Note: the PDK is modified. The flow below ran on ASAP7 with modified .lib files, in which the cells' delays, pin capacitances and power were randomly rescaled. The results are therefore not those of the original ASAP7. The other PDK files (.lef, .gds, wire RC) are unchanged.

==> src/rtl/rr_arbiter8.sv <==
// Eight-way round-robin arbiter with a grant hold counter and forced release.
// gnt_idx is registered and intended to feed a 3-to-8 decoder gated by gnt_valid.
module rr_arbiter8 #(
  parameter int unsigned HOLD_MAX = 15,
  parameter int unsigned CW       = 4
) (
  input  logic       clk,
  input  logic       rst,
  input  logic [7:0] req,
  input  logic       release_i,
  output logic       gnt_valid,
  output logic [2:0] gnt_idx,
  output logic       timeout
);

  typedef enum logic [0:0] {
    IDLE  = 1'b0,
    GRANT = 1'b1
  } state_e;

  localparam bit            HoldEnable = (HOLD_MAX != 0);
  localparam logic [CW-1:0] HoldLast   = (HOLD_MAX == 0) ? '0 : CW'(HOLD_MAX - 1);

  state_e        state_q;
  logic [2:0]    ptr_q;
  logic [2:0]    gntIdx_q;
  logic          gntValid_q;
  logic          timeout_q;
  logic [CW-1:0] holdCnt_q;
  logic [CW-1:0] holdCnt_d;

  logic [7:0]    rotated;
  logic [2:0]    offset;
  logic [2:0]    pick;
  logic          normalEnd;
  logic          forcedEnd;

  // Rotate the request vector so bit 0 is the current highest-priority slot,
  // then take the lowest set bit and map it back to an absolute index.
  always_comb begin
    rotated = '0;
    for (int i = 0; i < 8; i++) begin
      rotated[i] = req[ptr_q + 3'(i)];
    end
    offset = '0;
    for (int i = 7; i >= 0; i--) begin
      if (rotated[i]) begin
        offset = 3'(i);
      end
    end
    pick = ptr_q + offset;
  end

  // Release or a dropped request always takes precedence over the timeout.
  always_comb begin
    normalEnd = release_i || !req[gntIdx_q];
    forcedEnd = HoldEnable && (holdCnt_q == HoldLast);
    holdCnt_d = (holdCnt_q == '1) ? holdCnt_q : holdCnt_q + 1'b1;
  end

  always_ff @(posedge clk or posedge rst) begin
    if (rst) begin
      state_q    <= IDLE;
      ptr_q      <= 3'd0;
      gntIdx_q   <= 3'd0;
      gntValid_q <= 1'b0;
      timeout_q  <= 1'b0;
      holdCnt_q  <= '0;
    end else begin
      timeout_q <= 1'b0;
      case (state_q)
        IDLE: begin
          gntValid_q <= 1'b0;
          if (|req) begin
            gntIdx_q   <= pick;
            gntValid_q <= 1'b1;
            holdCnt_q  <= '0;
            state_q    <= GRANT;
          end
        end
        GRANT: begin
          if (normalEnd || forcedEnd) begin
            gntValid_q <= 1'b0;
            ptr_q      <= gntIdx_q + 3'd1;
            timeout_q  <= ~normalEnd;
            state_q    <= IDLE;
          end else begin
            holdCnt_q <= holdCnt_d;
          end
        end
        default: begin
          gntValid_q <= 1'b0;
          state_q    <= IDLE;
        end
      endcase
    end
  end

  assign gnt_valid = gntValid_q;
  assign gnt_idx   = gntIdx_q;
  assign timeout   = timeout_q;

endmodule
==> config.mk <==
export PLATFORM = asap7
export DESIGN_NAME = rr_arbiter8
export DESIGN_NICKNAME = d
export VERILOG_FILES = /design/src/rtl/rr_arbiter8.sv
export SDC_FILE = /design/constraint.sdc
export NUM_CORES = 1
export LEC_CHECK = 0
export BUFFER_PORTS_ARGS = -buffer_cell BUFx2_ASAP7_75t_R
export CAP_MARGIN = 20
export CORE_MARGIN = 1
export CORE_UTILIZATION = 40
export CORNER = TC
export DETAILED_ROUTE_END_ITERATION = 16
export HOLD_SLACK_MARGIN = 6.0
export PLACE_DENSITY = 0.61
export SYNTH_ARGS = -nofsm -noshare
export SYNTH_HDL_FRONTEND = slang
export SYNTH_SLANG_ARGS = --single-unit
export TC_NLDM_LIB_FILES = /design/modified/asap7sc7p5t_AO_RVT_TT_nldm_211120.lib /design/modified/asap7sc7p5t_INVBUF_RVT_TT_nldm_220122.lib /design/modified/asap7sc7p5t_OA_RVT_TT_nldm_211120.lib /design/modified/asap7sc7p5t_SIMPLE_RVT_TT_nldm_211120.lib /design/modified/asap7sc7p5t_SEQ_RVT_TT_nldm_220123.lib
export TNS_END_PERCENT = 50
==> constraint.sdc <==
# times in ps, capacitances in fF
create_clock -name clk -period 300 [get_ports clk]
set_input_delay 15 -clock clk [delete_from_list [all_inputs] [get_ports clk]]
set_output_delay 15 -clock clk [all_outputs]
set_load 2 [all_outputs]
==> asap7_excerpts/config.mk <==
# Some lines of asap7/config.mk
# A value set with ?= is a default, which the design's own settings replace.
export DONT_USE_CELLS          = *x1p*_ASAP7* *xp*_ASAP7*
export DONT_USE_CELLS          += SDF* ICG*
export PLACE_DENSITY ?= 0.60
export MIN_ROUTING_LAYER       ?= M2
export MIN_CLK_ROUTING_LAYER   ?= M4
export MAX_ROUTING_LAYER       ?= M7
==> asap7_excerpts/tech.lef <==
# Some lines of asap7/lef/asap7_tech_1x_201209.lef
LAYER M1
  TYPE ROUTING ;
  DIRECTION VERTICAL ;
  PITCH 0.036 ;
  WIDTH 0.018 ;
END M1
LAYER M2
  TYPE ROUTING ;
  DIRECTION HORIZONTAL ;
  WIDTH 0.018 ;
  PITCH 0.045 0.036 ;
END M2
LAYER M3
  TYPE ROUTING ;
  DIRECTION VERTICAL ;
  PITCH 0.036 ;
  WIDTH 0.018 ;
END M3
LAYER M4
  TYPE ROUTING ;
  DIRECTION HORIZONTAL ;
  PITCH 0.048 ;
  WIDTH 0.024 ;
END M4
LAYER M5
  TYPE ROUTING ;
  DIRECTION VERTICAL ;
  PITCH 0.048 ;
  WIDTH 0.024 ;
END M5
LAYER M6
  TYPE ROUTING ;
  DIRECTION HORIZONTAL ;
  PITCH 0.064 ;
  WIDTH 0.032 ;
END M6
LAYER M7
  TYPE ROUTING ;
  DIRECTION VERTICAL ;
  PITCH 0.064 ;
  WIDTH 0.032 ;
  TYPE ROUTING ;
  DIRECTION VERTICAL ;
END M7
# Some lines of asap7/lef/asap7sc7p5t_28_R_1x_220121a.lef
SITE asap7sc7p5t
  CLASS CORE ;
  SIZE 0.054 BY 0.270 ;
END asap7sc7p5t
==> asap7_excerpts/setRC.tcl <==
# Some lines of asap7/setRC.tcl
# Resistance in kohm and capacitance in fF, per um of wire. Final timing uses extracted values instead.
set_layer_rc -layer M2 -resistance 4.62311E-02 -capacitance 1.84542E-01
set_layer_rc -layer M3 -resistance 3.63251E-02 -capacitance 1.53955E-01
set_layer_rc -layer M4 -resistance 2.03083E-02 -capacitance 1.89434E-01
set_layer_rc -layer M5 -resistance 1.93005E-02 -capacitance 1.71593E-01
set_layer_rc -layer M6 -resistance 1.18619E-02 -capacitance 1.76146E-01
set_layer_rc -layer M7 -resistance 1.25311E-02 -capacitance 1.47030E-01
set_wire_rc -signal -resistance 3.23151E-02 -capacitance 1.73323E-01
set_wire_rc -clock -resistance 5.13971E-02 -capacitance 1.44549E-01
==> asap7_excerpts/modified/cells.lib <==
/* modified .lib (not the original values) */
/* Excerpt of the modified library that the flow read. Cells: for some kinds of gate, the type with
   the most total area after synthesis of run 1. It also covers part of the worst setup path after
   layout of run 1. Some of that path's arcs have their delay table, with only the index points near
   the path's slews and loads. The other tables are samples, cut to their first index points. Units
   and nominal conditions, the same in each file, are given once. Other cells, attributes and tables
   are omitted. */
/* /design/modified/asap7sc7p5t_AO_RVT_TT_nldm_211120.lib (modified) */
library (asap7sc7p5t_AO_RVT_TT_nldm_211120) {
  delay_model : table_lookup;
  capacitive_load_unit (1,ff);
  leakage_power_unit : "1pW";
  time_unit : "1ps";
  voltage_unit : "1V";
  input_threshold_pct_fall : 50;
  input_threshold_pct_rise : 50;
  nom_voltage : 0.7;
  output_threshold_pct_fall : 50;
  output_threshold_pct_rise : 50;
  slew_lower_threshold_pct_fall : 10;
  slew_lower_threshold_pct_rise : 10;
  slew_upper_threshold_pct_fall : 90;
  slew_upper_threshold_pct_rise : 90;
  lu_table_template (delay_template_7x7_x1) {
    variable_1 : input_net_transition;
    variable_2 : total_output_net_capacitance;
  }
  cell (AO21x1_ASAP7_75t_R) {
    area : 0.08748;
    leakage_power () {
      value : 87.3598;
    }
    pin (Y) {
      direction : output;
      function : "(A1 * A2) + (B)";
      timing () {
        related_pin : "A1";
        timing_sense : positive_unate;
        timing_type : combinational;
        cell_rise (delay_template_7x7_x1) {
          index_1 ("5, 10, 20");
          index_2 ("0.72, 1.44, 2.88");
          values ( \
            "14.9774, 17.917, 23.2587", \
            "15.9726, 18.9108, 24.2476", \
            "17.8006, 20.742, 26.0896" \
          );
        }
      }
    }
    pin (A1) {
      direction : input;
      capacitance : 0.45594;
    }
    pin (A2) {
      direction : input;
      capacitance : 0.467416;
    }
    pin (B) {
      direction : input;
      capacitance : 0.468004;
    }
  }
}
/* /design/modified/asap7sc7p5t_INVBUF_RVT_TT_nldm_220122.lib (modified) */
library (asap7sc7p5t_INVBUF_RVT_TT_nldm_211120) {
  lu_table_template (delay_template_7x7_x1) {
    variable_1 : input_net_transition;
    variable_2 : total_output_net_capacitance;
  }
  cell (BUFx2_ASAP7_75t_R) {
    area : 0.0729;
    leakage_power () {
      value : 129.605;
    }
    pin (Y) {
      direction : output;
      function : "A";
      timing () {
        related_pin : "A";
        timing_sense : positive_unate;
        timing_type : combinational;
        cell_rise (delay_template_7x7_x1) {
          index_1 ("5, 10");
          index_2 ("1.44, 2.88");
          values ( \
            "9.5979, 11.477", \
            "10.6054, 12.445" \
          );
        }
      }
    }
    pin (A) {
      direction : input;
      capacitance : 0.411395;
    }
  }
  cell (INVx1_ASAP7_75t_R) {
    area : 0.04374;
    leakage_power () {
      value : 40.927;
    }
    pin (Y) {
      direction : output;
      function : "!A";
    }
    pin (A) {
      direction : input;
      capacitance : 0.440149;
    }
  }
  cell (INVx2_ASAP7_75t_R) {
    area : 0.05832;
    pin (Y) {
      direction : output;
      function : "!A";
      timing () {
        related_pin : "A";
        timing_sense : negative_unate;
        timing_type : combinational;
        cell_fall (delay_template_7x7_x1) {
          index_1 ("20, 40");
          index_2 ("1.44, 2.88, 5.76, 11.52");
          values ( \
            "7.86797, 10.6415, 14.8475, 22.4919", \
            "10.3318, 14.1653, 19.8698, 28.5057" \
          );
        }
      }
    }
    pin (A) {
      direction : input;
      capacitance : 0.846895;
    }
  }
}
/* /design/modified/asap7sc7p5t_OA_RVT_TT_nldm_211120.lib (modified) */
library (asap7sc7p5t_OA_RVT_TT_nldm_211120) {
  lu_table_template (delay_template_7x7_x1) {
    variable_1 : input_net_transition;
    variable_2 : total_output_net_capacitance;
  }
  power_lut_template (power_template_7x7_x1) {
    variable_1 : input_transition_time;
    variable_2 : total_output_net_capacitance;
  }
  cell (OA211x2_ASAP7_75t_R) {
    area : 0.11664;
    leakage_power () {
      value : 122.003;
    }
    pin (Y) {
      direction : output;
      function : "(A1 * B * C) + (A2 * B * C)";
      internal_power () {
        related_pin : "C";
        when : "(!A1 * A2 * B)";
        rise_power (power_template_7x7_x1) {
          index_1 ("5, 10");
          index_2 ("1.44, 2.88, 5.76");
          values ( \
            "0.182451, 0.188444, 0.196101", \
            "0.18054, 0.186668, 0.194851" \
          );
        }
      }
    }
    pin (A1) {
      direction : input;
      capacitance : 0.400235;
    }
    pin (A2) {
      direction : input;
      capacitance : 0.423865;
    }
    pin (B) {
      direction : input;
      capacitance : 0.322926;
    }
    pin (C) {
      direction : input;
      capacitance : 0.331652;
    }
  }
  cell (OAI21x1_ASAP7_75t_R) {
    area : 0.11664;
    pin (Y) {
      direction : output;
      function : "(!A1 * !A2) + (!B)";
      timing () {
        related_pin : "A2";
        timing_sense : negative_unate;
        timing_type : combinational;
        cell_rise (delay_template_7x7_x1) {
          index_1 ("5, 10");
          index_2 ("0.72, 1.44");
          values ( \
            "8.36908, 10.6663", \
            "9.46963, 11.7733" \
          );
        }
      }
    }
    pin (A1) {
      direction : input;
      capacitance : 0.912168;
    }
    pin (A2) {
      direction : input;
      capacitance : 0.781048;
    }
    pin (B) {
      direction : input;
      capacitance : 1.02557;
    }
  }
}
/* /design/modified/asap7sc7p5t_SIMPLE_RVT_TT_nldm_211120.lib (modified) */
library (asap7sc7p5t_SIMPLE_RVT_TT_nldm_211120) {
  lu_table_template (delay_template_7x7_x1) {
    variable_1 : input_net_transition;
    variable_2 : total_output_net_capacitance;
  }
  power_lut_template (power_template_7x7_x1) {
    variable_1 : input_transition_time;
    variable_2 : total_output_net_capacitance;
  }
  cell (AND2x2_ASAP7_75t_R) {
    area : 0.08748;
    leakage_power () {
      value : 104.85;
    }
    pin (Y) {
      direction : output;
      function : "(A * B)";
    }
    pin (A) {
      direction : input;
      capacitance : 0.391494;
    }
    pin (B) {
      direction : input;
      capacitance : 0.426321;
    }
  }
  cell (AND3x1_ASAP7_75t_R) {
    area : 0.08748;
    pin (Y) {
      direction : output;
      function : "(A * B * C)";
      timing () {
        related_pin : "C";
        timing_sense : positive_unate;
        timing_type : combinational;
        cell_rise (delay_template_7x7_x1) {
          index_1 ("5, 10, 20, 40");
          index_2 ("0.72, 1.44, 2.88, 5.76");
          values ( \
            "18.4083, 21.3697, 26.4804, 35.806", \
            "19.1847, 22.1411, 27.2454, 36.5787", \
            "20.5683, 23.517, 28.6089, 37.9372", \
            "22.8608, 25.8818, 31.0502, 40.4237" \
          );
        }
      }
    }
    pin (A) {
      direction : input;
      capacitance : 0.477702;
    }
    pin (B) {
      direction : input;
      capacitance : 0.447942;
    }
    pin (C) {
      direction : input;
      capacitance : 0.447355;
    }
  }
  cell (FAx1_ASAP7_75t_R) {
    area : 0.20412;
    leakage_power () {
      value : 176.117;
    }
    pin (CON) {
      direction : output;
      function : "(!A * !B) + (!A * !CI) + (!B * !CI)";
    }
    pin (SN) {
      direction : output;
      function : "(A * B * !CI) + (A * !B * CI) + (!A * B * CI) + (!A * !B * !CI)";
      timing () {
        related_pin : "B";
        timing_sense : non_unate;
        timing_type : combinational;
        cell_fall (delay_template_7x7_x1) {
          index_1 ("10, 20, 40");
          index_2 ("0.72, 1.44");
          values ( \
            "35.5198, 48.3069", \
            "38.2707, 51.2465", \
            "44.0475, 56.8353" \
          );
        }
      }
    }
    pin (A) {
      direction : input;
      capacitance : 1.31541;
    }
    pin (B) {
      direction : input;
      capacitance : 1.43763;
    }
    pin (CI) {
      direction : input;
      capacitance : 1.07601;
    }
  }
  cell (NAND2x1_ASAP7_75t_R) {
    area : 0.08748;
    leakage_power () {
      value : 121.343;
    }
    pin (Y) {
      direction : output;
      function : "(!A) + (!B)";
      timing () {
        related_pin : "A";
        timing_sense : negative_unate;
        timing_type : combinational;
        cell_rise (delay_template_7x7_x1) {
          index_1 ("20, 40");
          index_2 ("0.72, 1.44, 2.88");
          values ( \
            "13.5456, 16.1289, 21.1458", \
            "18.3451, 21.7755, 27.6449" \
          );
        }
      }
      internal_power () {
        related_pin : "B";
        rise_power (power_template_7x7_x1) {
          index_1 ("5, 10");
          index_2 ("0.72, 1.44, 2.88");
          values ( \
            "0.135726, 0.141126, 0.145499", \
            "0.130387, 0.134617, 0.13951" \
          );
        }
      }
    }
    pin (A) {
      direction : input;
      capacitance : 0.762441;
    }
    pin (B) {
      direction : input;
      capacitance : 0.762555;
    }
  }
  cell (NOR3x1_ASAP7_75t_R) {
    area : 0.16038;
    leakage_power () {
      value : 111.486;
    }
    pin (Y) {
      direction : output;
      function : "(!A * !B * !C)";
      timing () {
        related_pin : "A";
        timing_sense : negative_unate;
        timing_type : combinational;
        cell_rise (delay_template_7x7_x1) {
          index_1 ("5, 10");
          index_2 ("0.72, 1.44");
          values ( \
            "5.49801, 7.29066", \
            "6.30606, 8.14842" \
          );
        }
      }
    }
    pin (A) {
      direction : input;
      capacitance : 1.22373;
    }
    pin (B) {
      direction : input;
      capacitance : 1.18874;
    }
    pin (C) {
      direction : input;
      capacitance : 1.14874;
    }
  }
  cell (OR3x1_ASAP7_75t_R) {
    area : 0.08748;
    leakage_power () {
      value : 130.398;
    }
    pin (Y) {
      direction : output;
      function : "(A) + (B) + (C)";
      timing () {
        related_pin : "C";
        timing_sense : positive_unate;
        timing_type : combinational;
        cell_fall (delay_template_7x7_x1) {
          index_1 ("10, 20, 40");
          index_2 ("1.44, 2.88");
          values ( \
            "19.6025, 23.1726", \
            "20.8526, 24.4079", \
            "23.0866, 26.6665" \
          );
        }
      }
    }
    pin (A) {
      direction : input;
      capacitance : 0.526443;
    }
    pin (B) {
      direction : input;
      capacitance : 0.492225;
    }
    pin (C) {
      direction : input;
      capacitance : 0.49248;
    }
  }
  cell (TIEHIx1_ASAP7_75t_R) {
    area : 0.04374;
    leakage_power () {
      value : 0.622551;
    }
    pin (H) {
      direction : output;
      function : "1";
    }
  }
  cell (XNOR2x2_ASAP7_75t_R) {
    area : 0.16038;
    leakage_power () {
      value : 182.133;
    }
    pin (Y) {
      direction : output;
      function : "(A * B) + (!A * !B)";
      timing () {
        related_pin : "A";
        timing_sense : positive_unate;
        timing_type : combinational;
        when : "B";
        cell_rise (delay_template_7x7_x1) {
          index_1 ("5, 10, 20");
          index_2 ("1.44, 2.88");
          values ( \
            "13.8533, 16.1913", \
            "14.5838, 16.9214", \
            "16.006, 18.3359" \
          );
        }
      }
    }
    pin (A) {
      direction : input;
      capacitance : 0.87539;
    }
    pin (B) {
      direction : input;
      capacitance : 0.846313;
    }
  }
}
/* /design/modified/asap7sc7p5t_SEQ_RVT_TT_nldm_220123.lib (modified) */
library (asap7sc7p5t_SEQ_RVT_TT_nldm_220123) {
  lu_table_template (delay_template_7x7) {
    variable_1 : input_net_transition;
    variable_2 : total_output_net_capacitance;
  }
  power_lut_template (passive_power_template_7x1) {
    variable_1 : input_transition_time;
  }
  cell (DFFASRHQNx1_ASAP7_75t_R) {
    area : 0.37908;
    leakage_power () {
      value : 181.79;
    }
    pin (QN) {
      direction : output;
      function : "IQN";
      timing () {
        related_pin : "CLK";
        timing_sense : non_unate;
        timing_type : rising_edge;
        cell_rise (delay_template_7x7) {
          index_1 ("5, 10, 20");
          index_2 ("2.88, 5.76, 11.52");
          values ( \
            "36.4009, 44.3009, 57.8967", \
            "37.369, 45.2695, 58.8655", \
            "39.2526, 47.1503, 60.7578" \
          );
        }
      }
    }
    pin (CLK) {
      direction : input;
      capacitance : 0.499931;
      internal_power () {
        when : "(!D * !RESETN * !SETN * !QN)";
        rise_power (passive_power_template_7x1) {
          index_1 ("5, 10, 20");
          values ( \
            "0.232302, 0.229774, 0.225528" \
          );
        }
      }
    }
    pin (D) {
      direction : input;
      capacitance : 0.606613;
    }
    pin (RESETN) {
      direction : input;
      capacitance : 0.798973;
    }
    pin (SETN) {
      direction : input;
      capacitance : 1.16581;
    }
    ff (IQN,IQNN) {
      clear : "!SETN";
      clocked_on : "CLK";
      next_state : "!D";
      preset : "!RESETN";
    }
  }
}
Results with the modified .lib:
Use of the excerpt's cells after synthesis of run 1
{ "synth_cell_usage": {"columns": ["cell_type", "n", "area_um2"], "rows": [
  ["DFFASRHQNx1", 13, 4.928],
  ["OA211x2", 24, 2.799],
  ["NAND2x1", 20, 1.750],
  ["NOR3x1", 8, 1.283],
  ["XNOR2x2", 8, 1.283],
  ["OR3x1", 14, 1.225],
  ["INVx1", 18, 0.787],
  ["OAI21x1", 4, 0.467],
  ["AO21x1", 5, 0.437],
  ["AND2x2", 4, 0.350],
  ["AND3x1", 4, 0.350],
  ["BUFx2", 4, 0.292],
  ["FAx1", 1, 0.204],
  ["INVx2", 2, 0.117],
  ["TIEHIx1", 1, 0.044],
  ["other types (15)", 41, 4.505],
  ["total", 171, 20.820]
]} }

Worst setup path after layout of run 1, arc by arc
Extracted parasitics: loads include the wires, and delays are computed at the effective capacitance, not at the whole load.
{ "layout_path_start": {"path_type": "flip-flop to flip-flop", "launch_clock_arrival_ps": 22.3} }
{ "layout_arcs": {"columns": ["cell_type", "arc", "edge_in_out", "wire_delay_in_ps", "in_slew_ps", "fanout", "load_cap_fF", "cell_delay_ps"], "rows": [
  ["DFFASRHQNx1", "CLK->QN", "rise->rise", 0.0, 14.1, 7, 4.28, 41.7],
  ["INVx2", "A->Y", "rise->fall", 0.5, 29.9, 10, 5.09, 15.9],
  ["OA211x2", "C->Y", "fall->fall", 0.6, 20.3, 2, 1.84, 35.1],
  ["OR3x1", "C->Y", "fall->fall", 0.1, 13.7, 3, 1.52, 20.2],
  ["OA211x2", "C->Y", "fall->fall", 0.2, 10.6, 1, 0.51, 29.3],
  ["OR2x2", "B->Y", "fall->fall", 0.0, 10.0, 3, 2.23, 15.5],
  ["OAI21x1", "A2->Y", "fall->rise", 0.1, 8.5, 1, 0.60, 8.7],
  ["AND3x1", "C->Y", "rise->rise", 0.1, 11.4, 1, 1.52, 22.6],
  ["FAx1", "B->SN", "rise->fall", 0.1, 15.6, 1, 0.86, 39.4],
  ["NAND2x1", "A->Y", "fall->rise", 0.1, 28.4, 1, 0.55, 14.9],
  ["OA21x2", "B->Y", "rise->rise", 0.0, 14.1, 1, 0.65, 17.7]
]} }
{ "layout_path_end": {"arrival_time_ps": 285.3, "required_time_ps": 312.3, "slack_ps": 27.0} }

Results with the modified .lib:
==> summary.txt, run 1 <==
status = finished clean
library cell contributing the largest single delay on the critical path = DFFASRHQNx1
least setup slack across all paths after layout = 27.0 ps
data required time at the worst endpoint = 312 ps
max_cap viols = 0
M4 Routed Length = 32 um
Worst R2R Start = ptr_q[0]
FF/Latch Area = 4.93 um^2
Min Clock Period, post-route = 273 ps
total vias in the final route = 1657
top fanout value on the critical path = 10
mean instance size in the synthesized netlist = 0.122 um^2
Setup Fix Bufs, Post-CTS = 0
share of the cycle needed by the critical path after routing = 91.0%
relative max-transition margin = 69.1%
clk slew on worst S/H paths = 14 ps
root buf cell = BUFx2
setup clock skew after layout = 1.72 ps
static leakage = 13.7 nW
Hold Crit Class = in -> reg
register bit count reported by yosys = 13
placed wire-length estimate = 345 um
Diodes inserted = 0
Netlist Area Pre-Place = 20.8 um^2
Hold Vio Cnt, Final = 0
CP dominant cell by count = OA211x2
post-CTS sizing = 0
global-route usage over all layers = 5.93%
Critical path origin = ptr_q[0]
routed length on M2 = 167 um
overall die width = 9.21 um
Worst path max stage delay = 42 ps
data arrival time at the worst-slack endpoint = 285 ps
global-route wire length before repair = 664 um
final cell utilization of the core = 47.0%
Routed M3 length = 210 um
total number of clock tree sinks = 13
weighted congestion at the end of routability-driven global placement = 0.519
average via count per standard cell = 6.65
H-tree level count = 1
remaining number of nets flagged by the antenna check after routing = 0
leftover overflow at the end of global routing = 0
clock insertion delay at the later pin of the skew report = 22 ps
WL per Instance = 1.67 um
part of the Yosys area used for sequential elements = 23.7%
most common cell after layout, fill and taps aside = OA211x2
area taken by multi-input logic gates = 13.9 um^2
Routed WL = 415 um
worst setup timing slack at the placement stage = 31.1 ps
count of unresolved DRC violations after routing = 0
fin. max-slew vios = 0
CTS Buffer Depth = 2
Max Freq = 3660 MHz
number of CTS-inserted buffers = 3
critical path cell sequence = INVx2 > OA211x2 > OR3x1 > OA211x2 > OR2x2 > OAI21x1 > AND3x1 > FAx1 > NAND2x1 > OA21x2
pin count of the biggest net entering global routing = 31
Initial Utilization = 41.3%
CP Launch Type = flop
Final #Nets = 210
unrepaired setup endpoints after global routing = false
CTS Hold Bufs = 0
fraction of final layout cells with drive strength greater than 1 = 39.1%
power density normalized to cell area = 29000 nW/um^2
number of setup violations in the final report = 0
Total Die Area = 84.9 um^2
Vert. Die Dim = 9.21 um
total of fill cells in the finished design = 279
iteration-0 DRC count of the detailed router = 73
transition at the pin with the smallest max-transition slack = 98.8 ps
leading cell types in the layout, fill and taps excluded = OA211x2 (24), NAND2x1 (20), INVx1 (18), BUFx2 (18), OR3x1 (14)
ports placed on the boundary = 16
launch instance of the worst min-delay path = release_i
std cell rows = 26
worst setup path category = reg -> reg
via count of the first global-routing pass = 1448
TritonCTS clock tree = done
peak supply drop = 0.00403 V
count of different cell masters after synthesis = 30
Yosys Warn Count = 1
sum of negative setup slack = 0 ps
number of search-and-repair iterations in the first detailed-routing pass = 3
Post-Syn Instances = 171
area of the core region = 50.4 um^2
signed area change from the synthesized netlist to the final layout = 13.7%
number of buffers inserted by port buffering = 15
Critical Path Sink Type = flop
-- final timing paths --
kind | depth (start not counted) | slack [ps] | endpoint
setup / recovery | 10 | 27 | gnt_idx[1]
hold / removal | 3 | 13 | timeout
setup reg to reg | 10 | 27 | gnt_idx[1]
hold reg to reg | 2 | 45 | holdCnt_q[3]
max in group asynchronous | 2 | 264 | gnt_idx[1]
min in group asynchronous | 2 | 20 | gnt_valid
-- per-stage QoR --
step / power [mW] / hold WS (ps) / instances / area (um^2)
final: 0.687 / 13.4 / 249 / 23.7
after global routing: 0.715 / 12.0 / 249 / 23.7
after CTS: 0.686 / 12.3 / 249 / 23.7
after detailed placement: 0.647 / 37.2 / 245 / 23.3
after global placement: 0.642 / 37.2 / 245 / 23.3
after floorplan: 0.610 / 26.5 / 183 / 21.3
-- area by class of cell --
type,instances,area share (%)
flip-flops and latches,13,20.8
tie cells,13,2.40
multi-input cells,128,58.9
clock buffers,4,1.42
well taps,52,6.40
repair buffers,18,5.97
inverters,21,4.13
-- where the power goes --
| group | total (mW) | leakage [nW] | switching [mW] | internal (mW) |
|---|---|---|---|---|
| logic | 0.552 | 12.0 | 0.257 | 0.296 |
| clock network | 0.0383 | 0.340 | 0.0168 | 0.0215 |
| registers | 0.0958 | 1.38 | 0.0244 | 0.0713 |
| total | 0.687 | 13.7 | 0.298 | 0.389 |
-- cells in the mapped netlist (all sizes together) --
| library cell | number | area [um^2] |
|---|---|---|
| NOR3 | 8 | 1.28 |
| AND2 | 4 | 0.350 |
| NOR2 | 7 | 0.612 |
| OR4 | 7 | 0.714 |
| AND4 | 3 | 0.306 |
| NAND2 | 21 | 1.90 |
| FA | 1 | 0.204 |
| AOI21 | 1 | 0.117 |
| XOR2 | 2 | 0.321 |
| OAI21 | 4 | 0.467 |
| OR3 | 14 | 1.22 |
| INV | 21 | 0.977 |
| OA21 | 9 | 0.919 |
| OA211 | 24 | 2.80 |
| AND3 | 5 | 0.452 |
| XNOR2 | 9 | 1.46 |
| AO21 | 5 | 0.437 |
| OR2 | 3 | 0.262 |
| OR5 | 1 | 0.117 |
| TIEHI | 1 | 0.0437 |
| BUF | 8 | 0.933 |
| DFFASRHQN | 13 | 4.93 |
-- state kept, by name (all words and copies together), names as in the netlist --
signal and cells:
holdCnt_q 4, gnt_idx 3, ptr_q 3, gnt_valid 1, state_q 1, timeout 1
-- routing by layer --
metal	GRT usage, %	part of all wire, %	vias to the layer above
M2	13.6	40	922
M1	-	-	634
M7	0	0	-
M5	0.795	1.2	0
M6	0	0	0
M3	12.0	51	88
M4	2.14	7.7	13
-- cells by family (layout without fill, tap and decap cells) --
logic type,Yosys count,count (layout),synth area share [%]
adder cells (fa/ha/maj),1,1,0.980
XOR/XNOR,11,11,8.54
buffers and inverters,29,43,9.17
other,1,13,0.210
AND/OR/NAND/NOR,73,73,34.7
flip-flops,13,13,23.7
AO/OA/AOI/OAI,43,43,22.8
-- worst max-delay path: cells and delay by family (launching register included) --
family,cells,cell delay [ps]
AOI/OAI and AO/OA,4,91
and+or+nand+nor,4,73
DFF,1,42
adders and majority gates,1,39
buffers and inverters,1,16
Note: power is estimated with default switching activity, not from simulation.
==> inputs of run 2 (changes only) <==
--- a/config.mk
+++ b/config.mk
@@ -13,6 +13,7 @@
 export DETAILED_ROUTE_END_ITERATION = 16
 export HOLD_SLACK_MARGIN = 6.0
 export PLACE_DENSITY = 0.61
+export REMOVE_ABC_BUFFERS = 1
 export SYNTH_ARGS = -nofsm -noshare
 export SYNTH_HDL_FRONTEND = slang
 export SYNTH_SLANG_ARGS = --single-unit
Results with the modified .lib:
==> run 2 against run 1 <==
Effect of this change: cell count unchanged; largest cell class unchanged; flip-flop and latch count unchanged; largest power group unchanged; count of clock-buffer cells in the layout is the same; routed wire length fell by 3.6%; sequential share of layout area unchanged; setup slack lost 3.1 ps; die area did not move; global-route usage decreased by 0.13 points; critical endpoint unchanged; clock power barely moved.
==> summary.txt, run 2 (same netlist as run 1, synthesis figures left out) <==
Hold Crit Class = in -> reg
H-tree level count = 1 (unchanged)
root buf cell = BUFx2
remaining number of nets flagged by the antenna check after routing = 0 (unchanged)
Critical path origin = ptr_q[0]
max_cap viols = 0 (unchanged)
Critical Path Sink Type = flop
number of CTS-inserted buffers = 3 (unchanged)
CP dominant cell by count = OA211x2
clock insertion delay at the later pin of the skew report = 22 ps (about the same)
library cell contributing the largest single delay on the critical path = DFFASRHQNx1
ports placed on the boundary = 16 (unchanged)
Initial Utilization = 41.3% (unchanged)
leftover overflow at the end of global routing = 0 (unchanged)
transition at the pin with the smallest max-transition slack = 96.5 ps (-2.25 ps)
worst setup path category = reg -> reg
M4 Routed Length = 31 um (-3.1%)
global-route wire length before repair = 657 um (-1.1%)
overall die width = 9.21 um (unchanged)
data required time at the worst endpoint = 312 ps (about the same)
Max Freq = 3620 MHz (-1.1%)
Routed M3 length = 197 um (-6.2%)
total of fill cells in the finished design = 277 (-0.72%)
number of setup violations in the final report = 0 (unchanged)
Worst path max stage delay = 45 ps (+3 ps)
relative max-transition margin = 69.8% (+0.70 points)
placed wire-length estimate = 334 um (-3.2%)
iteration-0 DRC count of the detailed router = 20 (-73%)
max FFs per register = 4 (unchanged)
pin count of the biggest net entering global routing = 31 (unchanged)
Min Clock Period, post-route = 276 ps (+3.10 ps)
fraction of final layout cells with drive strength greater than 1 = 39.1% (unchanged)
post-route non-filler standard cell count = 249 (unchanged)
weighted congestion at the end of routability-driven global placement = 0.507 (-2.2%)
via count of the first global-routing pass = 1465 (+1.2%)
WL per Instance = 1.61 um (-3.6%)
static leakage = 13.7 nW (unchanged)
data arrival time at the worst-slack endpoint = 288 ps (+3 ps)
Diodes inserted = 0 (unchanged)
setup clock skew after layout = 1.81 ps (+0.0922 ps)
share of the cycle needed by the critical path after routing = 92.0% (+1.0 points)
signed area change from the synthesized netlist to the final layout = 13.7% (unchanged)
number of buffers inserted by port buffering = 15 (unchanged)
global-route usage over all layers = 5.80% (-0.13 points)
TritonCTS clock tree = done
Hold Vio Cnt, Final = 0 (unchanged)
CTS Buffer Depth = 2 (unchanged)
most common cell after layout, fill and taps aside = OA211x2
number of search-and-repair iterations in the first detailed-routing pass = 3 (unchanged)
Routed WL = 400 um (-3.6%)
Setup Fix Bufs, Post-CTS = 0 (unchanged)
Buf+Inv Stages, Crit Path = 1 (unchanged)
power density normalized to cell area = 28900 nW/um^2 (-0.43%)
peak supply drop = 0.00382 V (-5.3%)
area of the core region = 50.4 um^2 (unchanged)
Worst R2R Start = ptr_q[0]
launch instance of the worst min-delay path = release_i
Final #Nets = 210 (unchanged)
final cell utilization of the core = 47.0% (unchanged)
Total Die Area = 84.9 um^2 (unchanged)
total vias in the final route = 1597 (-3.6%)
leading cell types in the layout, fill and taps excluded = OA211x2 (24), NAND2x1 (20), INVx1 (18), BUFx2 (18), OR3x1 (14)
routed length on M2 = 167 um (unchanged)
fin. max-slew vios = 0 (unchanged)
critical path cell sequence = INVx2 > OA211x2 > OR3x1 > OA211x2 > OR2x2 > OAI21x1 > AND3x1 > FAx1 > NAND2x1 > OA21x2
std cell rows = 26 (unchanged)
# placed instances = 245 (unchanged)
Worst path top cell family by delay = compound AO/OA/AOI/OAI gates
count of unresolved DRC violations after routing = 0 (unchanged)
clk slew on worst S/H paths = 14 ps (about the same)
average via count per standard cell = 6.41 (-3.6%)
total number of clock tree sinks = 13 (unchanged)
unrepaired setup endpoints after global routing = false
post-CTS sizing = 0 (unchanged)
sum of negative setup slack = 0 ps (unchanged)
CTS Hold Bufs = 0 (unchanged)
Vert. Die Dim = 9.21 um (unchanged)
Top reg by flops = holdCnt_q
least setup slack across all paths after layout = 23.9 ps (-3.10 ps)
CP Launch Type = flop
status = finished clean
top fanout value on the critical path = 10 (unchanged)
worst setup timing slack at the placement stage = 27.0 ps (-4.05 ps)
run 2: cell counts in the layout (fill, tap and decap cells not counted):
Identical to the previous run, type by type.
run 2: final timing paths:
kind	slack, ps	depth (start not counted)	to
min in group asynchronous	19	2	gnt_idx[1]
hold reg to reg	45	2	gnt_valid
setup reg to reg	24	10	gnt_idx[1]
max in group asynchronous	266	2	ptr_q[1]
setup / recovery	24	10	gnt_idx[1]
hold / removal	13	3	timeout
run 2: cell type report:
class | instances | area [um^2] | area share [%]
inverters | 21 | 0.977 | 4.13
tie cells | 13 | 0.569 | 2.40
repair buffers | 18 | 1.41 | 5.97
multi-input cells | 128 | 13.9 | 58.9
flip-flops and latches | 13 | 4.93 | 20.8
well taps | 52 | 1.52 | 6.40
clock buffers | 4 | 0.335 | 1.42
run 2: tightest hold or removal path: stages:
cell and delay, ps:
BUFx2 8, OR3x1 12, NOR2x1 7
run 2: metal layers:
metal / track usage, % / up-vias / share of wire (%)
M5: 0.944 / 0 / 1.0
M2: 13.5 / 883 / 42
M1: - / 636 / -
M6: 0 / 0 / 0
M4: 2.09 / 6 / 7.8
M3: 11.5 / 72 / 49
M7: 0 / - / 0
run 2: stage by stage:
step	power [mW]	cell area, um^2	hold slack [ps]
detailed placement	0.644	23.3	37.2
global route	0.710	23.7	13.8
finish	0.684	23.7	13.4
global placement	0.641	23.3	37.1
CTS	0.683	23.7	12.7
floorplan	0.570	20.4	26.5
run 2: power by group:
group          leakage, nW  internal (mW)  total (mW)  switching, mW
sequential            1.38         0.0713      0.0965         0.0252
clock                0.340         0.0215      0.0385         0.0170
combinational         12.0          0.296       0.548          0.253
total                 13.7          0.388       0.684          0.295
==> inputs of run 3 (changes only) <==
--- a/config.mk
+++ b/config.mk
@@ -7,12 +7,11 @@
 export LEC_CHECK = 0
 export BUFFER_PORTS_ARGS = -buffer_cell BUFx2_ASAP7_75t_R
 export CAP_MARGIN = 20
-export CORE_MARGIN = 1
 export CORE_UTILIZATION = 40
 export CORNER = TC
 export DETAILED_ROUTE_END_ITERATION = 16
 export HOLD_SLACK_MARGIN = 6.0
-export PLACE_DENSITY = 0.61
+export PLACE_DENSITY_LB_ADDON = 0.05
 export REMOVE_ABC_BUFFERS = 1
 export SYNTH_ARGS = -nofsm -noshare
 export SYNTH_HDL_FRONTEND = slang
Results with the modified .lib:
==> run 3 against run 2 <==
Effect of this change: flip-flop and latch count stayed put; combinational power hardly changed; design area unchanged; via count down 0.19%; sequential power is 0.7% higher; non-clock buffer count did not move; critical path depth unchanged; critical path type unchanged.
==> summary.txt, run 3 (same netlist as run 1, synthesis figures left out) <==
overall die width = 9.21 um (unchanged)
area of the core region = 50.4 um^2 (unchanged)
CTS Hold Bufs = 0 (unchanged)
average via count per standard cell = 6.40 (-0.19%)
Initial Utilization = 41.3% (unchanged)
transition at the pin with the smallest max-transition slack = 97.5 ps (+0.977 ps)
share of the cycle needed by the critical path after routing = 91.7% (-0.33 points)
leading cell types in the layout, fill and taps excluded = OA211x2 (24), NAND2x1 (20), INVx1 (18), BUFx2 (18), OR3x1 (14)
Routed M3 length = 196 um (-0.51%)
routed length on M2 = 190 um (+14%)
unrepaired setup endpoints after global routing = false
power spent charging and discharging nets = 0.295 mW (about the same)
TritonCTS clock tree = done
setup clock skew after layout = 1.77 ps (-0.0435 ps)
WL per Instance = 1.69 um (+5.5%)
number of CTS-inserted buffers = 3 (unchanged)
power share of the clock group = 5.7% (about the same)
global-route wire length before repair = 690 um (+5.0%)
via count of the first global-routing pass = 1458 (-0.48%)
CP dominant cell by count = OA211x2
peak supply drop = 0.00451 V (+18%)
Total Die Area = 84.9 um^2 (unchanged)
ports placed on the boundary = 16 (unchanged)
root buf cell = BUFx2
fin. max-slew vios = 0 (unchanged)
clk slew on worst S/H paths = 14 ps (about the same)
most common cell after layout, fill and taps aside = OA211x2
sum of negative setup slack = 0 ps (unchanged)
Hold Crit Class = in -> reg
total number of clock tree sinks = 13 (unchanged)
clock insertion delay at the later pin of the skew report = 23 ps (about the same)
max FFs per register = 4 (unchanged)
Diodes inserted = 0 (unchanged)
Critical Path Sink Type = flop
weighted congestion at the end of routability-driven global placement = 0.550 (+8.5%)
M4 Routed Length = 28 um (-9.7%)
power density normalized to cell area = 28900 nW/um^2 (about the same)
top fanout value on the critical path = 10 (unchanged)
relative max-transition margin = 69.5% (-0.31 points)
Worst path max stage delay = 45 ps (about the same)
global-route usage over all layers = 6.23% (+0.43 points)
status = finished clean
std cell rows = 26 (unchanged)
Setup Fix Bufs, Post-CTS = 0 (unchanged)
critical path cell sequence = INVx2 > OA211x2 > OR3x1 > OA211x2 > OR2x2 > OAI21x1 > AND3x1 > FAx1 > NAND2x1 > OA21x2
static leakage = 13.7 nW (unchanged)
fraction of final layout cells with drive strength greater than 1 = 39.1% (unchanged)
placed wire-length estimate = 348 um (+4.3%)
total vias in the final route = 1594 (-0.19%)
Sw Ratio = 43.2% (about the same)
post-CTS sizing = 0 (unchanged)
Vert. Die Dim = 9.21 um (unchanged)
pin count of the biggest net entering global routing = 31 (unchanged)
worst hold slack after final layout = 13.5 ps (+0.0310 ps)
Max Freq = 3640 MHz (+0.36%)
Hold Vio Cnt, Final = 0 (unchanged)
number of buffers inserted by port buffering = 15 (unchanged)
leftover overflow at the end of global routing = 0 (unchanged)
Buf+Inv Stages, Crit Path = 1 (unchanged)
share of total power in combinational logic = 80.1% (about the same)
CP Launch Type = flop
count of unresolved DRC violations after routing = 0 (unchanged)
worst setup path category = reg -> reg
signed area change from the synthesized netlist to the final layout = 13.7% (unchanged)
data arrival time at the worst-slack endpoint = 288 ps (about the same)
number of setup violations in the final report = 0 (unchanged)
Worst path top cell family by delay = compound AO/OA/AOI/OAI gates
Top reg by flops = holdCnt_q
Routed WL = 422 um (+5.5%)
CTS Buffer Depth = 2 (unchanged)
Overall Power = 0.683 mW (about the same)
cell-internal power = 0.388 mW (about the same)
number of search-and-repair iterations in the first detailed-routing pass = 2 (-1)
library cell contributing the largest single delay on the critical path = DFFASRHQNx1
data required time at the worst endpoint = 313 ps (about the same)
remaining number of nets flagged by the antenna check after routing = 0 (unchanged)
Min Clock Period, post-route = 275 ps (-0.998 ps)
max_cap viols = 0 (unchanged)
iteration-0 DRC count of the detailed router = 41 (+110%)
proportion of power drawn by flip-flops and latches = 14.2% (about the same)
Final #Nets = 210 (unchanged)
H-tree level count = 1 (unchanged)
run 3: cell counts in the layout (fill, tap and decap cells not counted):
Identical to the previous run, type by type.
run 3: worst paths after layout:
kind                                 from          to  slack, ps  cells past startpoint
worst max-delay path             ptr_q[0]  gnt_idx[1]         25                     10
min in group asynchronous             rst     timeout         20                      2
worst min register to register  gnt_valid   gnt_valid         45                      2
max in group asynchronous             rst  gnt_idx[0]        265                      2
worst min-delay path            release_i     timeout         13                      3
worst max register to register   ptr_q[0]  gnt_idx[1]         25                     10
run 3: worst reg2reg max path: cells and delay by family (launching register included):
kind	cells	stage delay (ps)
compound gates	4	91
simple gates	4	73
flops	1	45
fa+ha+maj	1	38
buf+inv	1	18
run 3: final cells by class:
| cell class | count | area [um^2] |
|---|---|---|
| fill | 282 | 26.7 |
| tie | 13 | 0.569 |
| clock buffer | 4 | 0.335 |
| multi-input combinational | 128 | 13.9 |
| tap | 52 | 1.52 |
| inverter | 21 | 0.977 |
| timing repair buffer | 18 | 1.41 |
| sequential | 13 | 4.93 |
run 3: per-stage QoR:
step	util [%]	area, um^2	std cells	worst slack, ps
after floorplan	-	20.4	175	13.2
after global placement	46.3	23.3	245	30.6
after detailed placement	46.3	23.3	245	27.6
after CTS	47.0	23.7	249	24.9
after global routing	47.0	23.7	249	14.4
final	47.0	23.7	249	24.9
run 3: power by group through the flow:
stage	clock, mW	combinational, mW	sequential [mW]
floorplan	0	0.459	0.111
global placement	0	0.544	0.0972
detailed placement	0	0.547	0.0980
CTS	0.0401	0.548	0.0972
global route	0.0413	0.575	0.0992
finish	0.0388	0.547	0.0972
run 3: per-layer routing:
layer  share of wire [%]  track usage (%)  up-vias
M7                     0                0        -
M6                     0                0        0
M5                   1.4             1.09        0
M4                   6.6             1.76        7
M3                    46             11.9       66
M2                    45             15.4      887
M1                     -                -      634
